This run uses the ASAP7 PDK with modified .lib files. The gates' delay, capacitance and power values were changed, so the results differ from those of the original ASAP7. The other PDK files (.lef, .gds, wire RC) are unchanged.

`src/rtl/sram_arb_pkg.sv`:
```
// Shared definitions for the two-port SRAM arbiter.
//   ADDR_WIDTH / DATA_WIDTH / BE_WIDTH : macro geometry (8192 x 32, 4 byte lanes)
//   arb_state_t                        : sequencer state (INIT zero-fill, RUN)
//   SRAM_IDLE                          : macro control pins for a no-access cycle
package sram_arb_pkg;

  localparam int ADDR_WIDTH = 13;
  localparam int DATA_WIDTH = 32;
  localparam int BE_WIDTH   = DATA_WIDTH / 8;

  typedef enum logic {
    INIT = 1'b0,
    RUN  = 1'b1
  } arb_state_t;

  typedef struct packed {
    logic                cen;
    logic                gwen;
    logic [BE_WIDTH-1:0] ben;
  } sram_ctl_t;

  localparam sram_ctl_t SRAM_IDLE = '{cen: 1'b1, gwen: 1'b1, ben: {BE_WIDTH{1'b1}}};

endpackage

```
`src/rtl/sram_arbiter_2p_rr_arb_2.sv`:
```
// Two-way round-robin arbiter.
//   clk, rst_n : clock, synchronous active-low reset
//   en         : arbitration enable; no grant while low
//   req[1:0]   : requests (bit 0 = m0, bit 1 = m1)
//   gnt[1:0]   : one-hot grant, combinational from req
// `last` holds the most recently granted port; on a conflict the other port
// wins. It resets to 1 so m0 takes the first conflict.
module rr_arb_2 (
  input  logic       clk,
  input  logic       rst_n,
  input  logic       en,
  input  logic [1:0] req,
  output logic [1:0] gnt
);

  logic last;

  always_comb begin
    gnt = 2'b00;
    if (en) begin
      if (req == 2'b01)      gnt = 2'b01;
      else if (req == 2'b10) gnt = 2'b10;
      else if (req == 2'b11) gnt = last ? 2'b01 : 2'b10;
    end
  end

  always_ff @(posedge clk) begin
    if (!rst_n) begin
      last <= 1'b1;
    end else if (|gnt) begin
      last <= gnt[1];
    end
  end

endmodule

```
`src/rtl/sram_arbiter_2p.sv`:
```
// Two-port round-robin arbiter and zero-fill sequencer for the 8192x32
// single-port byte-enable SRAM macro.
//   clk, rst_n            : clock, synchronous active-low reset
//   mX_req/gnt            : request / same-cycle grant per port
//   mX_we/be/addr/wdata   : access attributes of the requesting port
//   mX_rvalid/rdata       : response, one cycle after the grant
//   init_done_o           : high once the array is cleared (or clearing skipped)
//   sram_*                : active-low macro pins; sram_q_i is read data
//
// state | meaning
// INIT  | writing zero to every word, clr_cnt walks 0..depth-1, no grants
// RUN   | normal arbitration between m0 and m1
module sram_arbiter_2p
  import sram_arb_pkg::*;
#(
  parameter bit CLEAR_ON_RESET = 1'b1,
  parameter int ADDR_WIDTH     = sram_arb_pkg::ADDR_WIDTH,
  parameter int DATA_WIDTH     = sram_arb_pkg::DATA_WIDTH
) (
  input  logic                    clk,
  input  logic                    rst_n,
  input  logic                    m0_req_i,
  output logic                    m0_gnt_o,
  input  logic                    m0_we_i,
  input  logic [DATA_WIDTH/8-1:0] m0_be_i,
  input  logic [ADDR_WIDTH-1:0]   m0_addr_i,
  input  logic [DATA_WIDTH-1:0]   m0_wdata_i,
  output logic                    m0_rvalid_o,
  output logic [DATA_WIDTH-1:0]   m0_rdata_o,
  input  logic                    m1_req_i,
  output logic                    m1_gnt_o,
  input  logic                    m1_we_i,
  input  logic [DATA_WIDTH/8-1:0] m1_be_i,
  input  logic [ADDR_WIDTH-1:0]   m1_addr_i,
  input  logic [DATA_WIDTH-1:0]   m1_wdata_i,
  output logic                    m1_rvalid_o,
  output logic [DATA_WIDTH-1:0]   m1_rdata_o,
  output logic                    init_done_o,
  output logic                    sram_cen_o,
  output logic                    sram_gwen_o,
  output logic [DATA_WIDTH/8-1:0] sram_ben_o,
  output logic [ADDR_WIDTH-1:0]   sram_a_o,
  output logic [DATA_WIDTH-1:0]   sram_d_o,
  input  logic [DATA_WIDTH-1:0]   sram_q_i
);

  localparam int BE_W = DATA_WIDTH / 8;

  arb_state_t            state_q, state_d;
  logic [ADDR_WIDTH-1:0] clr_cnt_q;
  logic [1:0]            gnt;
  logic                  arb_en;
  logic                  gsel;
  logic                  gwe;
  logic                  rv_q, rsel_q, rwe_q;

  always_ff @(posedge clk) begin
    if (!rst_n) begin
      state_q   <= CLEAR_ON_RESET ? INIT : RUN;
      clr_cnt_q <= '0;
      rv_q      <= 1'b0;
      rsel_q    <= 1'b0;
      rwe_q     <= 1'b0;
    end else begin
      state_q <= state_d;
      if (state_q == INIT) clr_cnt_q <= clr_cnt_q + ADDR_WIDTH'(1);
      rv_q   <= |gnt;
      rsel_q <= gsel;
      rwe_q  <= gwe;
    end
  end

  always_comb begin
    state_d = state_q;
    if (state_q == INIT && (&clr_cnt_q)) state_d = RUN;
  end

  // rst_n gates the enable so grants drop combinationally while reset is held.
  assign arb_en = rst_n & (state_q == RUN);

  rr_arb_2 u_rr_arb (
    .clk   (clk),
    .rst_n (rst_n),
    .en    (arb_en),
    .req   ({m1_req_i, m0_req_i}),
    .gnt   (gnt)
  );

  assign m0_gnt_o = gnt[0];
  assign m1_gnt_o = gnt[1];
  assign gsel     = gnt[1];
  assign gwe      = gsel ? m1_we_i : m0_we_i;

  always_comb begin
    sram_cen_o  = SRAM_IDLE.cen;
    sram_gwen_o = SRAM_IDLE.gwen;
    sram_ben_o  = {BE_W{SRAM_IDLE.ben[0]}};
    sram_a_o    = '0;
    sram_d_o    = '0;
    if (rst_n && state_q == INIT) begin
      sram_cen_o  = 1'b0;
      sram_gwen_o = 1'b0;
      sram_ben_o  = '0;
      sram_a_o    = clr_cnt_q;
    end else if (|gnt) begin
      sram_cen_o  = 1'b0;
      sram_gwen_o = ~gwe;
      // Reads keep all lanes disabled so the macro never sees a partial write.
      sram_ben_o  = gwe ? ~(gsel ? m1_be_i : m0_be_i) : '1;
      sram_a_o    = gsel ? m1_addr_i : m0_addr_i;
      sram_d_o    = gsel ? m1_wdata_i : m0_wdata_i;
    end
  end

  // A response pending when reset arrives is suppressed immediately.
  assign m0_rvalid_o = rst_n & rv_q & ~rsel_q;
  assign m1_rvalid_o = rst_n & rv_q & rsel_q;
  assign m0_rdata_o  = (m0_rvalid_o & ~rwe_q) ? sram_q_i : '0;
  assign m1_rdata_o  = (m1_rvalid_o & ~rwe_q) ? sram_q_i : '0;

  assign init_done_o = (state_q == RUN);

endmodule

```
`config.mk`:
```
export PLATFORM = asap7
export DESIGN_NAME = sram_arbiter_2p
export DESIGN_NICKNAME = d
export VERILOG_FILES = /design/src/rtl/sram_arb_pkg.sv /design/src/rtl/sram_arbiter_2p_rr_arb_2.sv /design/src/rtl/sram_arbiter_2p.sv
export SDC_FILE = /design/constraint.sdc
export NUM_CORES = 1
export LEC_CHECK = 0
export BC_NLDM_LIB_FILES = /design/modified/asap7sc7p5t_AO_RVT_FF_nldm_211120.lib /design/modified/asap7sc7p5t_INVBUF_RVT_FF_nldm_220122.lib /design/modified/asap7sc7p5t_OA_RVT_FF_nldm_211120.lib /design/modified/asap7sc7p5t_SIMPLE_RVT_FF_nldm_211120.lib /design/modified/asap7sc7p5t_SEQ_RVT_FF_nldm_220123.lib
export BUFFER_PORTS_ARGS = -buffer_cell BUFx2_ASAP7_75t_R
export CAP_MARGIN = 30
export CORE_MARGIN = 1.5
export CORE_UTILIZATION = 45
export CORNER = BC
export CTS_BUF_LIST = BUFx4_ASAP7_75t_R
export DETAILED_ROUTE_END_ITERATION = 6
export PLACE_DENSITY = 0.89
export SYNTH_ARGS = -nofsm -noshare
export SYNTH_HDL_FRONTEND = slang
export SYNTH_SLANG_ARGS = --single-unit
```
`constraint.sdc`:
```
# times in ps, capacitances in fF
create_clock -name clk -period 250 [get_ports clk]
set_clock_uncertainty 5 [all_clocks]
set_input_delay 12.5 -clock clk [delete_from_list [all_inputs] [get_ports clk]]
set_output_delay 12.5 -clock clk [all_outputs]
set_load 2 [all_outputs]
```
`asap7_excerpts/config.mk`:
```
# Some lines of asap7/config.mk
# The design's config.mk overrides what is set with ?=.
export DONT_USE_CELLS          = *x1p*_ASAP7* *xp*_ASAP7*
export DONT_USE_CELLS          += SDF* ICG*
export MIN_ROUTING_LAYER       ?= M2
export MIN_CLK_ROUTING_LAYER   ?= M4
export MAX_ROUTING_LAYER       ?= M7
```
`asap7_excerpts/tech.lef`:
```
# Some lines of asap7/lef/asap7_tech_1x_201209.lef
LAYER M2
  TYPE ROUTING ;
  DIRECTION HORIZONTAL ;
  WIDTH 0.018 ;
  PITCH 0.045 0.036 ;
END M2
LAYER M3
  TYPE ROUTING ;
  DIRECTION VERTICAL ;
  PITCH 0.036 ;
  WIDTH 0.018 ;
END M3
LAYER M4
  TYPE ROUTING ;
  DIRECTION HORIZONTAL ;
  PITCH 0.048 ;
  WIDTH 0.024 ;
END M4
LAYER M5
  TYPE ROUTING ;
  DIRECTION VERTICAL ;
  PITCH 0.048 ;
  WIDTH 0.024 ;
END M5
LAYER M6
  TYPE ROUTING ;
  DIRECTION HORIZONTAL ;
  PITCH 0.064 ;
  WIDTH 0.032 ;
END M6
LAYER M7
  TYPE ROUTING ;
  DIRECTION VERTICAL ;
  PITCH 0.064 ;
  WIDTH 0.032 ;
  TYPE ROUTING ;
  DIRECTION VERTICAL ;
END M7
# Some lines of asap7/lef/asap7sc7p5t_28_R_1x_220121a.lef
SITE asap7sc7p5t
  CLASS CORE ;
  SIZE 0.054 BY 0.270 ;
END asap7sc7p5t
```
`asap7_excerpts/setRC.tcl`:
```
# Some lines of asap7/setRC.tcl
# kohm/um and fF/um, for estimates until the routed wires are extracted.
set_layer_rc -layer M2 -resistance 4.62311E-02 -capacitance 1.84542E-01
set_layer_rc -layer M3 -resistance 3.63251E-02 -capacitance 1.53955E-01
set_layer_rc -layer M4 -resistance 2.03083E-02 -capacitance 1.89434E-01
set_layer_rc -layer M5 -resistance 1.93005E-02 -capacitance 1.71593E-01
set_layer_rc -layer M6 -resistance 1.18619E-02 -capacitance 1.76146E-01
set_layer_rc -layer M7 -resistance 1.25311E-02 -capacitance 1.47030E-01
set_wire_rc -signal -resistance 3.23151E-02 -capacitance 1.73323E-01
set_wire_rc -clock -resistance 5.13971E-02 -capacitance 1.44549E-01
```
`asap7_excerpts/modified/cells.lib`:
```
/* Modified .lib (not the original ASAP7 values) */
/* An excerpt, not the whole library; the values are the modified ones that the flow read. It holds,
   for a selection of cell families, the type with the most instances after synthesis of the first
   run. It also covers part of the worst setup path after synthesis of the first run. Delay tables
   are given for some arcs of that path, cut to the rows and columns near its slews and loads.
   Further tables are examples, with their first few index points only. Units and nominal
   conditions, the same in each file, are given once. Other cells, attributes and tables are
   omitted. */
/* /design/modified/asap7sc7p5t_AO_RVT_FF_nldm_211120.lib (modified) */
library (asap7sc7p5t_AO_RVT_FF_nldm_211120) {
  delay_model : table_lookup;
  capacitive_load_unit (1,ff);
  leakage_power_unit : "1pW";
  time_unit : "1ps";
  voltage_unit : "1V";
  nom_voltage : 0.77;
  lu_table_template (delay_template_7x7_x1) {
    variable_1 : input_net_transition;
    variable_2 : total_output_net_capacitance;
  }
  cell (AO211x2_ASAP7_75t_R) {
    area : 0.23328;
    pin (Y) {
      direction : output;
      function : "(A1 * A2) + (B) + (C)";
      max_capacitance : 92.16;
      timing () {
        related_pin : "A1";
        timing_sense : positive_unate;
        timing_type : combinational;
        cell_rise (delay_template_7x7_x1) {
          index_1 ("10, 20");
          index_2 ("2.88, 5.76, 11.52");
          values ( \
            "19.7432, 23.4004, 29.9069", \
            "22.1016, 25.7583, 32.2639" \
          );
        }
      }
    }
    pin (A1) {
      direction : input;
      capacitance : 0.899136;
    }
    pin (A2) {
      direction : input;
      capacitance : 0.852016;
    }
    pin (B) {
      direction : input;
      capacitance : 0.813406;
    }
    pin (C) {
      direction : input;
      capacitance : 0.849659;
    }
  }
  cell (AO21x1_ASAP7_75t_R) {
    area : 0.08748;
    leakage_power () {
      value : 100.058;
    }
    pin (Y) {
      direction : output;
      function : "(A1 * A2) + (B)";
      max_capacitance : 46.08;
    }
    pin (A1) {
      direction : input;
      capacitance : 0.558007;
    }
    pin (A2) {
      direction : input;
      capacitance : 0.570756;
    }
    pin (B) {
      direction : input;
      capacitance : 0.571017;
    }
  }
}
/* /design/modified/asap7sc7p5t_INVBUF_RVT_FF_nldm_220122.lib (modified) */
library (asap7sc7p5t_INVBUF_RVT_FF_nldm_211120) {
  lu_table_template (delay_template_7x7_x1) {
    variable_1 : input_net_transition;
    variable_2 : total_output_net_capacitance;
  }
  cell (BUFx2_ASAP7_75t_R) {
    area : 0.0729;
    leakage_power () {
      value : 67.8433;
    }
    pin (Y) {
      direction : output;
      function : "A";
      max_capacitance : 92.16;
      timing () {
        related_pin : "A";
        timing_sense : positive_unate;
        timing_type : combinational;
        cell_rise (delay_template_7x7_x1) {
          index_1 ("5, 10, 20");
          index_2 ("2.88, 5.76, 11.52");
          values ( \
            "12.4196, 15.7825, 22.1457", \
            "13.6792, 17.0441, 23.4062", \
            "15.9082, 19.2646, 25.6257" \
          );
        }
      }
    }
    pin (A) {
      direction : input;
      capacitance : 0.611665;
    }
  }
  cell (INVx1_ASAP7_75t_R) {
    area : 0.04374;
    leakage_power () {
      value : 25.7668;
    }
    pin (Y) {
      direction : output;
      function : "!A";
      max_capacitance : 46.08;
    }
    pin (A) {
      direction : input;
      capacitance : 0.581159;
    }
  }
  cell (INVx2_ASAP7_75t_R) {
    area : 0.05832;
    pin (Y) {
      direction : output;
      function : "!A";
      max_capacitance : 92.16;
      timing () {
        related_pin : "A";
        timing_sense : negative_unate;
        timing_type : combinational;
        cell_rise (delay_template_7x7_x1) {
          index_1 ("20, 40, 80");
          index_2 ("1.44, 2.88");
          values ( \
            "7.26788, 9.91135", \
            "9.66064, 13.157", \
            "12.9734, 17.7445" \
          );
        }
      }
    }
    pin (A) {
      direction : input;
      capacitance : 1.12238;
    }
  }
}
/* /design/modified/asap7sc7p5t_OA_RVT_FF_nldm_211120.lib (modified) */
library (asap7sc7p5t_OA_RVT_FF_nldm_211120) {
  lu_table_template (delay_template_7x7_x1) {
    variable_1 : input_net_transition;
    variable_2 : total_output_net_capacitance;
  }
  power_lut_template (power_template_7x7_x1) {
    variable_1 : input_transition_time;
    variable_2 : total_output_net_capacitance;
  }
  cell (OA21x2_ASAP7_75t_R) {
    area : 0.10206;
    leakage_power () {
      value : 92.3465;
    }
    pin (Y) {
      direction : output;
      function : "(A1 * B) + (A2 * B)";
      max_capacitance : 92.16;
      timing () {
        related_pin : "A2";
        timing_sense : positive_unate;
        timing_type : combinational;
        cell_rise (delay_template_7x7_x1) {
          index_1 ("5, 10, 20");
          index_2 ("1.44, 2.88, 5.76");
          values ( \
            "9.12858, 10.6522, 13.2748", \
            "9.95556, 11.479, 14.0986", \
            "11.5913, 13.1107, 15.7316" \
          );
        }
      }
      internal_power () {
        related_pin : "B";
        when : "(!A1 * A2)";
        rise_power (power_template_7x7_x1) {
          index_1 ("5, 10, 20");
          index_2 ("1.44, 2.88, 5.76");
          values ( \
            "0.207834, 0.217452, 0.22817", \
            "0.202186, 0.211166, 0.222454", \
            "0.197634, 0.20406, 0.208018" \
          );
        }
      }
    }
    pin (A1) {
      direction : input;
      capacitance : 0.630724;
    }
    pin (A2) {
      direction : input;
      capacitance : 0.66146;
    }
    pin (B) {
      direction : input;
      capacitance : 0.649047;
    }
  }
}
/* /design/modified/asap7sc7p5t_SIMPLE_RVT_FF_nldm_211120.lib (modified) */
library (asap7sc7p5t_SIMPLE_RVT_FF_nldm_250407) {
  lu_table_template (delay_template_7x7) {
    variable_1 : input_net_transition;
    variable_2 : total_output_net_capacitance;
  }
  power_lut_template (power_template_7x7) {
    variable_1 : input_transition_time;
    variable_2 : total_output_net_capacitance;
  }
  cell (AND3x1_ASAP7_75t_R) {
    area : 0.08748;
    cell_leakage_power : 72.865;
    leakage_power () {
      value : 72.865;
    }
    pin (Y) {
      direction : output;
      function : "(A * B * C)";
      max_capacitance : 46.08;
      timing () {
        related_pin : "A";
        timing_sense : positive_unate;
        timing_type : combinational;
        cell_rise (delay_template_7x7) {
          index_1 ("5, 10");
          index_2 ("0.72, 1.44, 2.88");
          values ( \
            "15.5534, 18.0812, 22.3976", \
            "16.7933, 19.3071, 23.6168" \
          );
        }
      }
      internal_power () {
        related_pin : "C";
        rise_power (power_template_7x7) {
          index_1 ("5, 10, 20");
          index_2 ("0.72, 1.44, 2.88");
          values ( \
            "0.37661, 0.386837, 0.399179", \
            "0.365505, 0.375622, 0.388002", \
            "0.355202, 0.36182, 0.372848" \
          );
        }
      }
    }
    pin (A) {
      direction : input;
      capacitance : 0.58799;
    }
    pin (B) {
      direction : input;
      capacitance : 0.551202;
    }
    pin (C) {
      direction : input;
      capacitance : 0.580875;
    }
  }
  cell (NAND2x1_ASAP7_75t_R) {
    area : 0.08748;
    cell_leakage_power : 55.4973;
    leakage_power () {
      value : 55.4973;
    }
    pin (Y) {
      direction : output;
      function : "(!A) + (!B)";
      max_capacitance : 46.08;
      timing () {
        related_pin : "A";
        timing_sense : negative_unate;
        timing_type : combinational;
        cell_rise (delay_template_7x7) {
          index_1 ("5, 10, 20");
          index_2 ("0.72, 1.44");
          values ( \
            "4.57541, 5.75675", \
            "5.54245, 6.73084", \
            "7.25364, 8.66763" \
          );
        }
      }
    }
    pin (A) {
      direction : input;
      capacitance : 1.2732;
    }
    pin (B) {
      direction : input;
      capacitance : 1.27505;
    }
  }
  cell (NOR2x1_ASAP7_75t_R) {
    area : 0.08748;
    cell_leakage_power : 38.5332;
    leakage_power () {
      value : 38.5332;
    }
    pin (Y) {
      direction : output;
      function : "(!A * !B)";
      max_capacitance : 46.08;
      timing () {
        related_pin : "A";
        timing_sense : negative_unate;
        timing_type : combinational;
        cell_rise (delay_template_7x7) {
          index_1 ("5, 10, 20");
          index_2 ("0.72, 1.44, 2.88");
          values ( \
            "3.91273, 5.00209, 7.13275", \
            "4.61554, 5.73967, 7.88099", \
            "5.52098, 6.86126, 9.24061" \
          );
        }
      }
    }
    pin (A) {
      direction : input;
      capacitance : 1.26375;
    }
    pin (B) {
      direction : input;
      capacitance : 1.28086;
    }
  }
  cell (OR3x1_ASAP7_75t_R) {
    area : 0.08748;
    cell_leakage_power : 98.289;
    leakage_power () {
      value : 98.289;
    }
    pin (Y) {
      direction : output;
      function : "(A) + (B) + (C)";
      max_capacitance : 46.08;
      timing () {
        related_pin : "A";
        timing_sense : positive_unate;
        timing_type : combinational;
        cell_rise (delay_template_7x7) {
          index_1 ("5, 10, 20");
          index_2 ("0.72, 1.44, 2.88");
          values ( \
            "6.29088, 7.60164, 10.0585", \
            "7.17709, 8.4895, 10.951", \
            "8.38757, 9.71888, 12.2141" \
          );
        }
      }
    }
    pin (A) {
      direction : input;
      capacitance : 0.522956;
    }
    pin (B) {
      direction : input;
      capacitance : 0.49055;
    }
    pin (C) {
      direction : input;
      capacitance : 0.517014;
    }
  }
  cell (XNOR2x1_ASAP7_75t_R) {
    area : 0.17496;
    cell_leakage_power : 181.383;
    leakage_power () {
      value : 181.383;
    }
    pin (Y) {
      direction : output;
      function : "(A * B) + (!A * !B)";
      max_capacitance : 46.08;
      timing () {
        related_pin : "A";
        timing_sense : non_unate;
        timing_type : combinational;
        cell_rise (delay_template_7x7) {
          index_1 ("5, 10, 20");
          index_2 ("0.72, 1.44");
          values ( \
            "5.04111, 6.38811", \
            "6.10745, 7.42907", \
            "7.79117, 9.42956" \
          );
        }
      }
    }
    pin (A) {
      direction : input;
      capacitance : 2.03428;
    }
    pin (B) {
      direction : input;
      capacitance : 2.05608;
    }
  }
}
/* /design/modified/asap7sc7p5t_SEQ_RVT_FF_nldm_220123.lib (modified) */
library (asap7sc7p5t_SEQ_RVT_FF_nldm_220123) {
  lu_table_template (delay_template_7x7) {
    variable_1 : input_net_transition;
    variable_2 : total_output_net_capacitance;
  }
  power_lut_template (passive_power_template_7x1) {
    variable_1 : input_transition_time;
  }
  cell (DFFHQNx1_ASAP7_75t_R) {
    area : 0.2916;
    leakage_power () {
      value : 117.544;
    }
    pin (QN) {
      direction : output;
      function : "IQN";
      max_capacitance : 46.08;
      timing () {
        related_pin : "CLK";
        timing_sense : non_unate;
        timing_type : rising_edge;
        cell_fall (delay_template_7x7) {
          index_1 ("5, 10");
          index_2 ("2.88, 5.76");
          values ( \
            "35.7463, 43.3659", \
            "37.0617, 44.6804" \
          );
        }
      }
    }
    pin (CLK) {
      direction : input;
      capacitance : 0.407168;
      internal_power () {
        when : "(!D * !QN)";
        fall_power (passive_power_template_7x1) {
          index_1 ("5, 10, 20");
          values ( \
            "0.613148, 0.608199, 0.603794" \
          );
        }
      }
    }
    pin (D) {
      direction : input;
      capacitance : 0.484653;
    }
    ff (IQN,IQNN) {
      clocked_on : "CLK";
      next_state : "!D";
    }
  }
}
```
The following results are with the modified .lib, not the original.
# == Word level (Yosys, flattened, before mapping) ==
# Cells that the tools add are included.
# op_classes
add_sub_neg,1
eq_ne,3
muxes,22
n_bitwise,11
n_reduce_logical,4
# ops
cell,n
32-bit two-way mux,5
13-bit two-way mux,3
4-bit two-way mux,4
13-bit by 1-bit adder with 13-bit output (second input constant),1
13-bit AND reduction,1
2-bit two-way mux,5
1-bit bitwise AND,6
1-bit two-way mux,5
2-bit equality test (second input constant),2
1-bit inverter,4
4-bit inverter,1
2-bit by 1-bit equality test with 1-bit output (second input constant),1
1-bit logical AND,2
2-bit OR reduction,1
# word_totals
ff_bits,18
inputBits,136
output_inout_bits,120

# == Logic depth before layout (Yosys ltp) ==
# Gate-level depths: netlist of the first run.
# logic_depth
word_depth,10
ltp_mapped,6
depth_no_buf,4

# == Modules after synthesis ==
# From an unflattened synthesis of the first run, not the netlist that was laid out.
# hier_totals
cells_unflattened,333
hier_area_um2,34.132
# by_module_without_submodules
mod,instances,cells_per_inst,area_per_inst_um2,seq_area_each_um2
sram_arbiter_2p,1,324,33.126,4.957
rr_arb_2,1,9,1.006,0.292

# == Worst setup path before layout of the first run ==
# No wires, ideal clock.
# synth_path
kind,register to output
from,register u_rr_arb.last
to,output port sram_d_o[10]
t_arrival_ps,110.9
t_required_ps,232.5
path_slack_ps,121.6
path_stages_with_launch,6
cell_sequence,DFFHQNx1 > INVx2 > AO211x2 > BUFx2 > OA21x2 > OA21x2
# synth_via
elab_chain_len,8
# synth_rtl
element,line,rtl
from (decl),sram_arbiter_2p_rr_arb_2.sv:16,logic last;
from (signal assigned),sram_arbiter_2p_rr_arb_2.sv:31,last <= gnt[1];
2-bit two-way mux (*) (2 in a row),sram_arbiter_2p_rr_arb_2.sv:23,else if (req == 2'b11) gnt = last ? 2'b01 : 2'b10;
2-bit two-way mux (*),sram_arbiter_2p_rr_arb_2.sv:22,else if (req == 2'b10) gnt = 2'b10;
2-bit two-way mux (*),sram_arbiter_2p_rr_arb_2.sv:21,if (req == 2'b01) gnt = 2'b01;
2-bit two-way mux (*),sram_arbiter_2p_rr_arb_2.sv:20,if (en) begin
32-bit two-way mux / 2-bit OR reduction (equally long branches),"sram_arbiter_2p.sv:111, sram_arbiter_2p.sv:105",
32-bit two-way mux (*),sram_arbiter_2p.sv:105,end else if (|gnt) begin
32-bit two-way mux (*),sram_arbiter_2p.sv:100,if (rst_n && state_q == INIT) begin
to (decl),sram_arbiter_2p.sv:43,"output logic [DATA_WIDTH-1:0] sram_d_o,"
# Every way passes the cells marked *; elsewhere a longest branch is shown, timed or not.

# == Worst setup path in the final report of the first run ==
# layout_path
from,"register state_q, in the netlist init_done_o"
to,output port sram_ben_o[1]
# layout_via
elab_chain_len,7
# layout_rtl
element,line,rtl
from (decl),sram_arbiter_2p.sv:49,"arb_state_t state_q, state_d;"
from (signal assigned),sram_arbiter_2p.sv:59,state_q <= CLEAR_ON_RESET ? INIT : RUN;
from (signal assigned),sram_arbiter_2p.sv:65,state_q <= state_d;
1-bit bitwise AND,sram_arbiter_2p.sv:79,assign arb_en = rst_n & (state_q == RUN);
2-bit two-way mux,sram_arbiter_2p_rr_arb_2.sv:20,
4-bit two-way mux,sram_arbiter_2p.sv:109,sram_ben_o = gwe ? ~(gsel ? m1_be_i : m0_be_i) : '1;
4-bit inverter,sram_arbiter_2p.sv:109,
4-bit two-way mux,sram_arbiter_2p.sv:109,
4-bit two-way mux,sram_arbiter_2p.sv:105,
4-bit two-way mux (*),sram_arbiter_2p.sv:100,
to (decl),sram_arbiter_2p.sv:41,"output logic [DATA_WIDTH/8-1:0] sram_ben_o,"
# Marks and branches as above.

# == Cells and area after synthesis of the first run, for the excerpt's cell types ==
# synth_cells_by_type
cell,n,total_area_um2
AND3x1,106,9.273
OA21x2,67,6.838
BUFx2,28,2.041
DFFHQNx1,18,5.249
AO21x1,16,1.400
INVx1,15,0.656
OR3x1,6,0.525
XNOR2x1,4,0.700
INVx2,3,0.175
NAND2x1,2,0.175
NOR2x1,2,0.175
AO211x2,1,0.233
other types (18),83,9.856
total,351,37.296

# == Worst setup path after synthesis of the first run, arc by arc ==
# No wires, ideal clock.
# synth_path_start
kind,register to output
launch_clk_at_ps,0.0
# synth_path_arcs
cell,arc,edges,input_transition_ps,output_load_fF,arc_delay_ps,t_out_ps
DFFHQNx1,CLK->QN,rise->fall,0.0,5.05,40.2,40.2
INVx2,A->Y,fall->rise,30.0,2.01,9.7,49.8
AO211x2,A1->Y,rise->rise,11.5,4.40,22.0,71.9
BUFx2,A->Y,rise->rise,14.5,6.61,19.0,90.9
OA21x2,A2->Y,rise->rise,18.5,0.66,10.5,101.4
OA21x2,A2->Y,rise->rise,4.0,2.00,9.6,110.9
# synth_capture
t_arrival_ps,110.9
t_required_ps,232.5
path_slack_ps,121.6

The following results are with the modified .lib, not the original.
==> results of run 1 <==
kinds of logic (layout without fill, tap and decap cells):
family          count (synthesis)  in the layout
buf+inv                        63            284
compound gates                121            121
flops                          18             18
simple gates                  141            141
xor+xnor                        8              8
worst max-delay path: stages (launching register included):
cell and delay [ps]:
DFFHQNx1 35, INVx2 13, OA211x2 38, OA211x2 34, AOI221x1 10, BUFx2 14
per-layer routing:
layer | routed length (um) | vias to the layer above | GRT usage [%] | part of all wire, %
M1 | - | 1734 | - | -
M2 | 465 | 2233 | 23.7 | 31
M3 | 627 | 485 | 20.7 | 42
M4 | 268 | 127 | 6.72 | 18
M5 | 135 | 0 | 6.01 | 9.0
M6 | 0 | 0 | 0 | 0
M7 | 0 | - | 0 | 0
stage by stage:
stage	cells	cell area (um^2)	hold slack (ps)	setup WS, ps
final	638	54.9	3.79	39.3
after global routing	638	54.9	3.46	37.8
after CTS	638	54.9	2.61	48.3
after detailed placement	633	54.4	25.5	74.9
after global placement	633	54.4	25.5	78.3
after floorplan	351	37.3	7.10	122
state kept, by name (all words and copies together) (netlist names):
register and count:
rwe_q 1, rsel_q 1, init_done_o 1, clr_cnt_q 13, rv_q 1, u_rr_arb.last 1
power by group through the flow:
stage | combinational [mW] | sequential (mW) | clock, mW
2_1_floorplan | 0.0536 | 0.0974 | 0
3_3_place_gp | 0.101 | 0.0977 | 0
3_5_place_dp | 0.103 | 0.0978 | 0
4_1_cts | 0.103 | 0.0951 | 0.0642
5_1_grt | 0.108 | 0.0952 | 0.0667
6_report | 0.104 | 0.0951 | 0.0644
what timing repair did:
action / in CTS / in global routing
hold endpoints to repair: 1 / 0
resized for setup: 0 / 0
hold buffers: 1 / 0
how the worst min path moves through the flow:
| stage | endpoint | slack (ps) |
|---|---|---|
| after floorplan | init_done_o$_SDFFE_PN0P_ | 7 |
| after global placement | rwe_q$_SDFF_PN0_ | 25 |
| after detailed placement | rwe_q$_SDFF_PN0_ | 26 |
| after CTS | rwe_q$_SDFF_PN0_ | 3 |
| after global routing | rwe_q$_SDFF_PN0_ | 3 |
| final | rwe_q$_SDFF_PN0_ | 4 |
cells in the final DEF (no fill, tap or decap), drive strengths merged, types with 4 or more instances in the layout:
| cell type | netlist | routed |
|---|---|---|
| XNOR2 | 8 | 8 |
| DFFHQN | 18 | 18 |
| AO32 | 13 | 13 |
| OA211 | 16 | 16 |
| OR3 | 6 | 6 |
| OA21 | 67 | 67 |
| INV | 20 | 20 |
| AO21 | 17 | 17 |
| BUF | 43 | 264 |
| AOI221 | 4 | 4 |
| OR5 | 5 | 5 |
| AND2 | 11 | 11 |
| AND3 | 108 | 108 |
layout make-up:
cell class	count	area, um^2
sequential	18	5.25
tap	66	1.92
clock buffer	4	0.408
inverter	20	0.977
multi-input combinational	270	27.3
fill	485	25.9
timing repair buffer	260	19.0
==> reports/metrics.yaml, run 1 <==
run_status: "finished clean"
fp.coreArea_um2: 80.8
syn_to_final_growth_pct: 47.2
p_clk_share_pct: 24.5
synthMostInstantiatedCell: "AND3x1"
ys_seq_elements: 18
grt.total_usage_pct: 11.6
clock_tree.htree_level_count: 1
proportion_of_layout_cells_with_a_drive_suffix_above_1_pct: 65.2
die-width_um: 12.1
r2r.worst_path.cells: 4
timing.final.crit_period_ps: 211
dp_hpwl_um: 1240
pwr-share-comb_pct: 39.4
full_die_area_um2: 146
post_cts.repair.setup_buffers: 0
synth-xor-area-share_pct: 3.60
worst_ir_drop_vdd_mv: 1.71
setup_tns_ps: 0
global_route.overflow_total: 0
worstSetupPathType: "register to output pin"
worst-slew-pin-transition_ps: 95.4
yosys-top-cells-area: "AND3x1 (25%), OA21x2 (18%), DFFHQNx1 (14%)"
fmax_mhz: 4750
max-cap-violations: 0
dominantRegCellSynth: "DFFHQNx1"
rows: 33
cp_data_required_time_ps: 233
hold_violations: 0
insertedDiodeCount: 0
io-pin-count: 256
total_power_uw: 263
routed_via_density: 7.18
clock_tree.root_cell: "BUFx4"
post-route-period-util_pct: 84.3
drt-pass1-iter-count: 2
postSynthAreaPerCell_um2: 0.106
sequential_area_share_after_synthesis_pct: 14.1
crit_path_start_kind: "register"
mappedNetlistArea_um2: 37.3
cp_max_fo: 52
grt_pass1_wl_um: 2250
worst_hold_path_type: "input port to register"
detailedRoute.firstIterationViolations: 182
netlist_top_cells_count: "AND3x1 (106), OA21x2 (67), BUFx2 (28)"
synth.lib_cells_used.distinct: 30
detail_route.wl_per_cell_um: 2.35
power.share.switching_pct: 29.2
async_reset_ff_share_pct: 0
wire_length_after_detailed_routing_um: 1500
setup.worst_path.start: "init_done_o$_SDFFE_PN0P_"
drc: 0
final-max-slew-violation-count: 0
power_report.internal_total_uw: 186
synth-compound-area-share_pct: 35.2
grt_start_max_net_pins: 65
worst_setup_hold_path_clk_slew_ps: 11
synth_largest_type_area_fraction_pct: 24.9
synth_warnings: 1
cellPowerDensity_nw_per_um2: 4790
vias: 4579
synth_top_area_cell: "AND3x1"
cells_after_synth: 351
grt_pass1_vias: 4113
crit_end: "sram_ben_o[1]"
power.leakage_nw: 33.9
synth_simple_gate_area_share_pct: 34.5
r2r-end: "rwe_q$_SDFF_PN0_"
gp_congestion: 0.616
number_of_endpoints_failing_setup_at_the_final_stage: 0
cts.sinks: 18
min-delay-start: "m1_we_i"
dieHeight_um: 12.1
net_count_after_synthesis: 487
synth_fa_ha_area_share_pct: 0
place.port_buffers: 255
drt.antenna.violating_nets: 0
slew_headroom_pct: 70.2
r2r_setup_slack_ps: 109
synth_comb_area_leader: "compound AO/OA/AOI/OAI gates"
initial_utilization_pct: 46.1
clk_latency_ps: 30
hold_depth: 3
worst_r2r_startpoint: "u_rr_arb.last$_SDFFE_PN1P_"
num_cts_buffers: 3
cts_max_path_buffers: 2
grt_setup_unrepaired: "false"
tritoncts: "done"
design.final.nets: 709
timing.critical_path.to_type: "output pin"
cp_data_arrival_time_ps: 193
power.sequential.fraction_pct: 36.1
finalCoreUtilization_pct: 67.9
switching_power_uw: 76.8
No activity file was read; power rests on OpenSTA's default activity.
==> inputs of run 2 (changes only) <==
Settings changed: CORE_UTILIZATION 45 to 37, PLACE_DENSITY 0.89 to 0.79.
Clock period 250 ps to 180 ps, I/O delays scaled along.
The following results are with the modified .lib, not the original.
==> reports/metrics.yaml, run 2 (synthesis gave the netlist of run 1 again) <==
proportion_of_layout_cells_with_a_drive_suffix_above_1_pct: 66.1
crit_path_start_kind: "register"
grt_setup_unrepaired: "true"
detailedRoute.firstIterationViolations: 88
worst-slew-pin-transition_ps: 81.5
initial_utilization_pct: 38.4
switching_power_uw: 110
drc: 0
timing.final.crit_period_ps: 177
grt_pass1_wl_um: 2320
vias: 4719
fp.coreArea_um2: 97.1
cp_data_arrival_time_ps: 163
cp_max_fo: 23
power.share.switching_pct: 29.5
max-cap-violations: 0
io-pin-count: 256
wire_length_after_detailed_routing_um: 1620
timing.critical_path.slowest_cell_delay_ps: 36
dp_slack_ps: 23.5
slew_headroom_pct: 74.5
place.detailed.instances: 644
largest_register_ff_count: 13
grt.total_usage_pct: 10.7
tritoncts: "done"
layout_setup_ws_ps: 3.31
full_die_area_um2: 170
dp_hpwl_um: 1310
global_route.overflow_total: 0
grt_start_max_net_pins: 65
layout_cells_excl_fill: 659
num_cts_buffers: 3
cellPowerDensity_nw_per_um2: 6490
insertedDiodeCount: 0
cp_data_required_time_ps: 166
pwr-share-comb_pct: 40.2
run_status: "finished clean"
worst_hold_path_type: "input port to register"
power_report.internal_total_uw: 261
detail_route.wl_per_cell_um: 2.45
syn_to_final_growth_pct: 53.3
final_common_cell: "BUFx2"
power.leakage_nw: 36.1
cp_cell_sequence: "INVx2 -> AO211x2 -> BUFx6f -> OA21x2 -> OA21x2 -> BUFx3"
clock_tree.htree_level_count: 1
post-route-period-util_pct: 98.2
place.port_buffers: 255
timing.critical_path.to_type: "output pin"
fmax_mhz: 5660
clk_latency_ps: 31
worst_setup_hold_path_clk_slew_ps: 12
crit_path_top_delay_cell: "AO211x2"
clock_tree.root_cell: "BUFx4"
p_clk_share_pct: 24.2
hold_violations: 0
dieHeight_um: 13.0
routed_via_density: 7.16
number_of_endpoints_failing_setup_at_the_final_stage: 0
final-max-slew-violation-count: 0
most-common-layout-cells: "BUFx2 (248), AND3x1 (106), OA21x2 (67)"
timing.critical_path.mode_cell: "OA21x2"
registers.top_by_ff_count: "clr_cnt_q"
power.sequential.fraction_pct: 35.6
die-width_um: 13.0
grt_pass1_vias: 4294
drt-pass1-iter-count: 4
drt.antenna.violating_nets: 0
worstSetupPathType: "register to output pin"
rows: 36
cts_max_path_buffers: 2
worst_ir_drop_vdd_mv: 2.86
design.final.nets: 724
cts.sinks: 18
gp_congestion: 0.586
[run 2: per-layer routing]
metal | share of wire (%) | global-route usage (%) | vias up | wire length [um]
M1 | - | - | 1770 | -
M2 | 31 | 22.1 | 2357 | 507
M3 | 42 | 19.5 | 458 | 682
M4 | 18 | 5.55 | 134 | 289
M5 | 8.5 | 5.51 | 0 | 137
M6 | 0 | 0 | 0 | 0
M7 | 0 | 0 | - | 0
[run 2: critical path, delay by kind of cell, from the launching register on]
family	cells	cell delay (ps)
flip-flops	1	35
buffers and inverters	3	38
AO/OA/AOI/OAI	3	55
[run 2: path summary, 6_finish.rpt]
| path | start | to | cells after the start | slack [ps] |
|---|---|---|---|---|
| max reg2reg | u_rr_arb.last$_SDFFE_PN1P_ | rwe_q$_SDFF_PN0_ | 6 | 42 |
| max | u_rr_arb.last$_SDFFE_PN1P_ | sram_d_o[19] | 6 | 3 |
| min reg2reg | clr_cnt_q[12]$_SDFFE_PN0N_ | init_done_o$_SDFFE_PN0P_ | 2 | 29 |
| min | m0_req_i | rv_q$_SDFF_PN0_ | 2 | 1 |
[run 2: area by class of cell]
cell class / count / area [um^2]
clock buffers: 4 / 0.408
well taps: 72 / 2.10
inverters: 20 / 0.991
multi-input cells: 272 / 27.6
flip-flops and latches: 18 / 5.25
repair buffers: 273 / 20.8
fillers: 559 / 39.9
[run 2: power groups by stage]
stage	Sequential, mW	Clock [mW]	Combinational [mW]
floorplan	0.135	0	0.0744
global placement	0.136	0	0.144
CTS	0.132	0.0905	0.149
finish	0.132	0.0897	0.149
detailed placement	0.136	0	0.145
global route	0.132	0.0950	0.155
[run 2: what timing repair did]
item,CTS,global route
hold buffers,4,0
endpoints found under the setup margin,50,27
setup buffers,1,4
hold endpoints to repair,2,0
pin swaps,2,1
cloned,2,0
resized for setup,1,21
[run 2: metrics by stage]
stage	area (um^2)	utilization, %	hold WS (ps)	power (mW)	TNS [ps]
2_1_floorplan	37.3	-	3.60	0.210	0
3_3_place_gp	55.1	56.7	22.4	0.279	0
3_5_place_dp	55.1	56.7	22.5	0.281	0
4_1_cts	56.1	57.8	0.00249	0.371	0
5_1_grt	57.2	58.9	0.160	0.382	-26.3
6_report	57.2	58.9	1.22	0.371	0
